$ cat src/rtl/mem_arb_pkg.sv
// rtl/mem_arb_pkg.sv - shared state encoding, port ids and counter width for mem_arbiter
package mem_arb_pkg;

    typedef enum logic [2:0] {
        IDLE   = 3'd0,
        ACCESS = 3'd1,
        WAIT   = 3'd2,
        DONE   = 3'd3,
        CLR    = 3'd4
    } state_t;

    localparam logic PORT_I = 1'b0;
    localparam logic PORT_D = 1'b1;

    localparam int CNT_W = 4;

endpackage

$ cat src/rtl/mem_arbiter_if.sv
// rtl/mem_arbiter_if.sv - requester and Memory bus bundle for mem_arbiter
// slave modport: arbiter side (takes requests, drives Memory strobes)
// master modport: requesters plus Memory model side
interface mem_arbiter_if #(
    parameter int ADDR_W = 16,
    parameter int DATA_W = 16
);
    logic              req0;
    logic              req1;
    logic              we0;
    logic              we1;
    logic [ADDR_W-1:0] addr0;
    logic [ADDR_W-1:0] addr1;
    logic [DATA_W-1:0] wdata0;
    logic [DATA_W-1:0] wdata1;
    logic              done0;
    logic              done1;
    logic [DATA_W-1:0] rdata;
    logic              clr_req;
    logic              clr_done;
    logic [ADDR_W-1:0] mem_address;
    logic [DATA_W-1:0] mem_data_to_write;
    logic              mem_writeif;
    logic              mem_readif;
    logic              mem_clear;
    logic [DATA_W-1:0] mem_output_data;

    modport slave (
        input  req0, req1, we0, we1, addr0, addr1, wdata0, wdata1, clr_req, mem_output_data,
        output done0, done1, rdata, clr_done,
               mem_address, mem_data_to_write, mem_writeif, mem_readif, mem_clear
    );

    modport master (
        output req0, req1, we0, we1, addr0, addr1, wdata0, wdata1, clr_req, mem_output_data,
        input  done0, done1, rdata, clr_done,
               mem_address, mem_data_to_write, mem_writeif, mem_readif, mem_clear
    );
endinterface

$ cat src/rtl/mem_arb_pick.sv
// rtl/mem_arb_pick.sv - combinational winner select for the two requesters
// Inputs: req0, req1, last_served (only with MEM_ARB_ROUND_ROBIN_EN)
// Outputs: grant_id (PORT_I/PORT_D), grant_valid
// MEM_ARB_ROUND_ROBIN_EN: ties go to the port not served last; otherwise port 1 wins ties.
module mem_arb_pick
    import mem_arb_pkg::*;
(
    input  logic req0,
    input  logic req1,
`ifdef MEM_ARB_ROUND_ROBIN_EN
    input  logic last_served,
`endif
    output logic grant_id,
    output logic grant_valid
);

    always_comb begin
        grant_valid = req0 | req1;
        grant_id    = req1 ? PORT_D : PORT_I;
`ifdef MEM_ARB_ROUND_ROBIN_EN
        if (req0 && req1) begin
            grant_id = ~last_served;
        end
`endif
    end

endmodule

$ cat src/rtl/mem_arbiter.sv
// rtl/mem_arbiter.sv - two-port arbiter/sequencer for the single-port Memory block
// Ports: clk, reset (sync, active-high), bus (mem_arbiter_if.slave: requests, done/rdata,
//        clear handshake, Memory address/data/strobes/output_data)
// Optional: MEM_ARB_ROUND_ROBIN_EN selects round-robin tie breaking.
module mem_arbiter
    import mem_arb_pkg::*;
#(
    parameter int ADDR_W = 16,
    parameter int DATA_W = 16,
    parameter int RD_LAT = 1
) (
    input  logic           clk,
    input  logic           reset,
    mem_arbiter_if.slave   bus
);

    localparam logic [CNT_W-1:0] RD_LOAD = CNT_W'(RD_LAT - 1);

    state_t            state;
    logic              lat_we;
    logic              lat_port;
    logic [ADDR_W-1:0] lat_addr;
    logic [DATA_W-1:0] lat_wdata;
    logic [CNT_W-1:0]  rd_cnt;
    logic              done0_q;
    logic              done1_q;
    logic              clr_done_q;
    logic              writeif_q;
    logic              readif_q;
    logic              clear_q;
    logic [DATA_W-1:0] rdata_q;
    logic              grant_id;
    logic              grant_valid;

`ifdef MEM_ARB_ROUND_ROBIN_EN
    logic              last_served;
`endif

    mem_arb_pick u_pick (
        .req0        (bus.req0),
        .req1        (bus.req1),
`ifdef MEM_ARB_ROUND_ROBIN_EN
        .last_served (last_served),
`endif
        .grant_id    (grant_id),
        .grant_valid (grant_valid)
    );

    always_ff @(posedge clk) begin
        if (reset) begin
            state      <= IDLE;
            lat_we     <= 1'b0;
            lat_port   <= PORT_I;
            lat_addr   <= '0;
            lat_wdata  <= '0;
            rd_cnt     <= '0;
            done0_q    <= 1'b0;
            done1_q    <= 1'b0;
            clr_done_q <= 1'b0;
            writeif_q  <= 1'b0;
            readif_q   <= 1'b0;
            clear_q    <= 1'b0;
            rdata_q    <= '0;
`ifdef MEM_ARB_ROUND_ROBIN_EN
            last_served <= PORT_D;
`endif
        end else begin
            // every strobe and pulse is single-cycle; re-asserted only on entry to its state
            done0_q    <= 1'b0;
            done1_q    <= 1'b0;
            clr_done_q <= 1'b0;
            writeif_q  <= 1'b0;
            readif_q   <= 1'b0;
            clear_q    <= 1'b0;
            case (state)
                IDLE: begin
                    if (bus.clr_req) begin
                        state      <= CLR;
                        clear_q    <= 1'b1;
                        clr_done_q <= 1'b1;
                    end else if (grant_valid) begin
                        state     <= ACCESS;
                        lat_port  <= grant_id;
                        lat_we    <= (grant_id == PORT_D) ? bus.we1    : bus.we0;
                        lat_addr  <= (grant_id == PORT_D) ? bus.addr1  : bus.addr0;
                        lat_wdata <= (grant_id == PORT_D) ? bus.wdata1 : bus.wdata0;
                        if ((grant_id == PORT_D) ? bus.we1 : bus.we0) begin
                            writeif_q <= 1'b1;
                        end else begin
                            readif_q <= 1'b1;
                        end
`ifdef MEM_ARB_ROUND_ROBIN_EN
                        last_served <= grant_id;
`endif
                    end
                end
                ACCESS: begin
                    if (lat_we) begin
                        state   <= DONE;
                        done0_q <= (lat_port == PORT_I);
                        done1_q <= (lat_port == PORT_D);
                    end else begin
                        state  <= WAIT;
                        rd_cnt <= RD_LOAD;
                    end
                end
                WAIT: begin
                    if (rd_cnt == '0) begin
                        state   <= DONE;
                        rdata_q <= bus.mem_output_data;
                        done0_q <= (lat_port == PORT_I);
                        done1_q <= (lat_port == PORT_D);
                    end else begin
                        rd_cnt <= rd_cnt - 1'b1;
                    end
                end
                DONE:    state <= IDLE;
                CLR:     state <= IDLE;
                default: state <= IDLE;
            endcase
        end
    end

    // the latch itself feeds Memory, so address/data stay stable around the strobe
    assign bus.mem_address       = lat_addr;
    assign bus.mem_data_to_write = lat_wdata;
    assign bus.mem_writeif       = writeif_q;
    assign bus.mem_readif        = readif_q;
    assign bus.mem_clear         = clear_q;
    assign bus.done0             = done0_q;
    assign bus.done1             = done1_q;
    assign bus.clr_done          = clr_done_q;
    assign bus.rdata             = rdata_q;

endmodule

$ cat src/flat_wrapper.sv
// flat-port wrapper written by rule: the top's interface ports become plain ports
module mem_arbiter_flat import mem_arb_pkg::*;
#(
    parameter int ADDR_W = 16,
    parameter int DATA_W = 16,
    parameter int RD_LAT = 1
)
  (clk, reset, bus_req0, bus_req1, bus_we0, bus_we1, bus_addr0, bus_addr1, bus_wdata0, bus_wdata1, bus_clr_req, bus_mem_output_data, bus_done0, bus_done1, bus_rdata, bus_clr_done, bus_mem_address, bus_mem_data_to_write, bus_mem_writeif, bus_mem_readif, bus_mem_clear);
  mem_arbiter_if #(.ADDR_W(ADDR_W), .DATA_W(DATA_W)) bus_i ();
  input  logic clk;
  input  logic reset;
  input wire logic [$bits(bus_i.req0)-1:0] bus_req0;
  input wire logic [$bits(bus_i.req1)-1:0] bus_req1;
  input wire logic [$bits(bus_i.we0)-1:0] bus_we0;
  input wire logic [$bits(bus_i.we1)-1:0] bus_we1;
  input wire logic [$bits(bus_i.addr0)-1:0] bus_addr0;
  input wire logic [$bits(bus_i.addr1)-1:0] bus_addr1;
  input wire logic [$bits(bus_i.wdata0)-1:0] bus_wdata0;
  input wire logic [$bits(bus_i.wdata1)-1:0] bus_wdata1;
  input wire logic [$bits(bus_i.clr_req)-1:0] bus_clr_req;
  input wire logic [$bits(bus_i.mem_output_data)-1:0] bus_mem_output_data;
  output wire logic [$bits(bus_i.done0)-1:0] bus_done0;
  output wire logic [$bits(bus_i.done1)-1:0] bus_done1;
  output wire logic [$bits(bus_i.rdata)-1:0] bus_rdata;
  output wire logic [$bits(bus_i.clr_done)-1:0] bus_clr_done;
  output wire logic [$bits(bus_i.mem_address)-1:0] bus_mem_address;
  output wire logic [$bits(bus_i.mem_data_to_write)-1:0] bus_mem_data_to_write;
  output wire logic [$bits(bus_i.mem_writeif)-1:0] bus_mem_writeif;
  output wire logic [$bits(bus_i.mem_readif)-1:0] bus_mem_readif;
  output wire logic [$bits(bus_i.mem_clear)-1:0] bus_mem_clear;
  assign bus_i.req0 = bus_req0;
  assign bus_i.req1 = bus_req1;
  assign bus_i.we0 = bus_we0;
  assign bus_i.we1 = bus_we1;
  assign bus_i.addr0 = bus_addr0;
  assign bus_i.addr1 = bus_addr1;
  assign bus_i.wdata0 = bus_wdata0;
  assign bus_i.wdata1 = bus_wdata1;
  assign bus_i.clr_req = bus_clr_req;
  assign bus_i.mem_output_data = bus_mem_output_data;
  assign bus_done0 = bus_i.done0;
  assign bus_done1 = bus_i.done1;
  assign bus_rdata = bus_i.rdata;
  assign bus_clr_done = bus_i.clr_done;
  assign bus_mem_address = bus_i.mem_address;
  assign bus_mem_data_to_write = bus_i.mem_data_to_write;
  assign bus_mem_writeif = bus_i.mem_writeif;
  assign bus_mem_readif = bus_i.mem_readif;
  assign bus_mem_clear = bus_i.mem_clear;
  mem_arbiter #(.ADDR_W(ADDR_W), .DATA_W(DATA_W), .RD_LAT(RD_LAT)) u_core (.clk(clk), .reset(reset), .bus(bus_i));
endmodule
$ cat config.mk
export PLATFORM = asap7
export DESIGN_NAME = mem_arbiter_flat
export DESIGN_NICKNAME = d
export VERILOG_FILES = /design/src/rtl/mem_arb_pkg.sv /design/src/rtl/mem_arbiter_if.sv /design/src/rtl/mem_arb_pick.sv /design/src/rtl/mem_arbiter.sv /design/src/flat_wrapper.sv
export SDC_FILE = /design/constraint.sdc
export NUM_CORES = 1
export LEC_CHECK = 0
export BUFFER_PORTS_ARGS = -buffer_cell BUFx2_ASAP7_75t_R
export CAP_MARGIN = 20
export CORE_UTILIZATION = 25
export CORNER = WC
export CTS_CLUSTER_SIZE = 24
export DETAILED_ROUTE_END_ITERATION = 8
export PLACE_DENSITY_LB_ADDON = 0.08
export SLEW_MARGIN = 20
export SYNTH_ARGS = -nofsm -noshare
export SYNTH_HDL_FRONTEND = slang
export SYNTH_SLANG_ARGS = --single-unit
$ cat constraint.sdc
# times in ps, capacitances in fF
create_clock -name clk -period 395 [get_ports clk]
set_input_delay 59.25 -clock clk [delete_from_list [all_inputs] [get_ports clk]]
set_output_delay 59.25 -clock clk [all_outputs]
set_load 10 [all_outputs]
==> out/results.tsv <==
stage	metric	value	unit
timing	Setup TNS	0	ps
route	Routed Antenna Nets	0	
synthesis	flops & latches, synth	62	
setup_path	CP startpoint kind	flip-flop	
synthesis	Post-Syn Instances	379	
synthesis	sequential area share after synthesis	0.389	
timing	Max Clock Skew	5.16	ps
grt	M3 Usage GRT	0.0905	
setup_path	Reg2Reg Setup Slack	24	ps
clock_tree	H-Tree Depth	3	
hold_path	min-delay src	bus_req0	
floorplan	IO Pins	141	
clock_tree	later-pin clock latency in the skew report	89	ps
route	M3 wire len	444	um
setup_path	required time worst endpoint	459	ps
synthesis	count of cell types in the netlist	26	
floorplan	# rows	50	
clock_tree	clock sinks	62	
placed_design	Placement Setup Slack	27.5	ps
timing	actual slew at the worst max-slew pin	138	ps
grt	GRT Total Usage	0.0563	
timing	unrepaired setup endpoints after global routing	no	
floorplan	Core ar.	184	um2
hold_path	min-delay worst type	in2reg	
clock_tree	setup bufs post-CTS	0	
grt	largest net degree at the start of global routing	31	
grt	vias in the first global route	3577	
grt	most crowded layer after global routing	M2	
synthesis	Synthesis Warnings	1	
setup_path	RR Endpoint	u_core.bus.mem_address[11]	
setup_path	Worst EP arrival	434	ps
floorplan	Initial Util	0.253	
clock_tree	CTS root buf	BUFx4	
route	DR vias	3491	
timing	Slew Viols, Final	0	
power	Comb pwr share	0.323	
power	leakage	0.716	uW
route	final WL	1080	um
route	Via density	5.72	
run	Max Cap Viol	0	
setup_path	CP startpoint	u_core.state[0]	
timing	fin crit period	371	ps
timing	worst relative slew slack	0.568	
placed_design	Placed Instances	594	
final_layout	most common cell after layout, fill and taps aside	BUFx2	
final_layout	Area Growth Syn to Fin	27.3	%
final_layout	fill count	917	
synthesis	Syn Nets	466	
final_layout	Antenna diodes	0	
setup_path	Worst Reg2Reg Path Length in Cells	5	
clock_tree	Reg clk slew, reported paths	30	ps
final_layout	most frequent cells in the layout	BUFx2 (156), INVx1 (97), DFFHQNx1 (62), NAND2x1 (53), OA211x2 (52)	
grt	wire length of the first global-routing pass	1710	um
final_layout	share of cells above drive strength 1	0.476	
route	M4 wire len	103	um
setup_path	Max FO, Critical Path	21	
power	Tot Pwr	414	uW
placed_design	port bufs	140	
route	drt drc	0	
setup_path	worst r2r src	u_core.state[0]	
timing	Fin. Hold Viols	0	
route	wire per inst	1.78	um
clock_tree	Max Buffers Root-to-Sink	2	
power	Switching Share	0.352	
synthesis	mean area per synthesized cell	0.123	um2
timing	fin crit share	0.938	
timing	Final WS setup	24.5	ps
placed_design	post-DP HPWL	840	um
power	Cell Int Power	268	uW
route	M2 WL	435	um
floorplan	DIE AREA	245	um2
clock_tree	CTS tree	built	
power	sequential share of power	0.427	
power	Power Density	7000	nW/um2
synthesis	Main synth FF type	DFFHQNx1	
power	Peak VDD IR	1.58	mV
setup_path	critical path class	reg2reg	
setup_path	Worst setup EP type	flip-flop	
run_status	status	completed	
grt	GR Layer Usage M2	0.124	
power	NetSw	146	uW
route	DR iter-0 viols	69	
timing	fmax	2700	MHz
power	Clock Power Share	0.250	
timing	# setup viols final	0	
synthesis	async set or reset register ratio after synthesis	0	
floorplan	Chip Width	15.6	um
grt	Global Route M4 Usage	0.0277	
grt	total gr overflow	0	
setup_path	worst setup path end	u_core.bus.mem_address[11]	
synthesis	Mapped Area	46.5	um2
route	TritonRoute pass-1 iters	2	
final_layout	Net count, final	594	
final_layout	Post-Layout Cell Count	610	
placed_design	routability cong.	0.525	
clock_tree	CTS buffer count	9	
floorplan	die height	15.6	um
power groups by stage:
stage	sequential [uW]	clock [uW]	combinational [uW]
CTS	177	107	135
global route	178	112	140
floorplan	181	0	108
global placement	183	0	135
finish	177	104	134
detailed placement	182	0	135
stage by stage:
| step | instance area, um2 | utilization | hold WS [ps] |
|---|---|---|---|
| after global placement | 57.5 | 0.313 | 85.4 |
| after detailed placement | 57.5 | 0.313 | 84.6 |
| final | 59.2 | 0.322 | 12.0 |
| after global routing | 59.2 | 0.322 | 4.50 |
| after CTS | 59.2 | 0.322 | 7.54 |
| after floorplan | 46.5 | - | 62.1 |
synthesized netlist by cell type, types with 2 or more instances:
library cell	number	area, um2
OR4x1	5	0.510
AND2x2	6	0.525
AOI211x1	32	5.60
NAND2x1	53	4.64
AND3x1	5	0.437
OA211x2	52	6.07
OA21x2	4	0.408
NOR2x1	4	0.350
BUFx2	19	1.39
DFFHQNx1	62	18.1
BUFx6f	4	0.583
OR3x1	3	0.262
BUFx3	20	1.75
INVx1	97	4.24
AND4x1	2	0.204
worst min-delay path by stage:
| stage | to | slack, ps | cells past startpoint |
|---|---|---|---|
| global route | u_core.lat_port | 4 | 3 |
| floorplan | u_core.bus.clr_done | 62 | 1 |
| detailed placement | u_core.bus.mem_data_to_write[5] | 85 | 1 |
| CTS | u_core.lat_port | 8 | 3 |
| finish | u_core.lat_port | 12 | 3 |
| global placement | u_core.bus.mem_address[3] | 85 | 1 |
logic make-up after synthesis:
group / count (synthesis) / share of synthesized area
flip-flops: 62 / 0.389
AO/OA/AOI/OAI: 92 / 0.271
XOR/XNOR: 1 / 0.00345
AND/OR/NAND/NOR: 83 / 0.163
buffers and inverters: 141 / 0.174
registers in the layout (all words and copies together) (netlist names):
| register | flops |
|---|---|
| u_core.bus.clr_done | 1 |
| u_core.lat_we | 1 |
| u_core.bus.mem_address | 16 |
| u_core.rd_cnt | 4 |
| u_core.lat_port | 1 |
| u_core.bus.mem_readif | 1 |
| u_core.bus.done1 | 1 |
| u_core.bus.rdata | 16 |
| u_core.bus.done0 | 1 |
| u_core.bus.mem_writeif | 1 |
| u_core.bus.mem_data_to_write | 16 |
| u_core.state | 3 |
critical path, cell delays in order, from the launching register on:
cell	delay, ps
DFFHQNx1	100
AND3x2	45
OA211x2	56
BUFx3	51
OA211x2	68
AOI211x1	22
timing repair:
| item | CTS | global route |
|---|---|---|
| gates resized for setup | 0 | 0 |
| endpoints found under the hold margin | 3 | 0 |
| hold buffers | 2 | 0 |
routing by layer:
layer	part of all wire	up-vias
M7	0	-
M6	0	0
M5	0.091	0
M4	0.095	95
M3	0.41	204
M2	0.40	1732
M1	-	1460
final cells by class:
class / count / area [um2] / share of cell area
Multi-Input combinational cell: 176 / 20.3 / 0.344
Inverter: 97 / 4.24 / 0.0717
Clock buffer: 14 / 1.55 / 0.0261
Tap cell: 100 / 2.92 / 0.0493
Sequential cell: 62 / 18.1 / 0.305
Timing Repair Buffer: 161 / 12.1 / 0.204
Note: power is estimated with default switching activity, not from simulation.
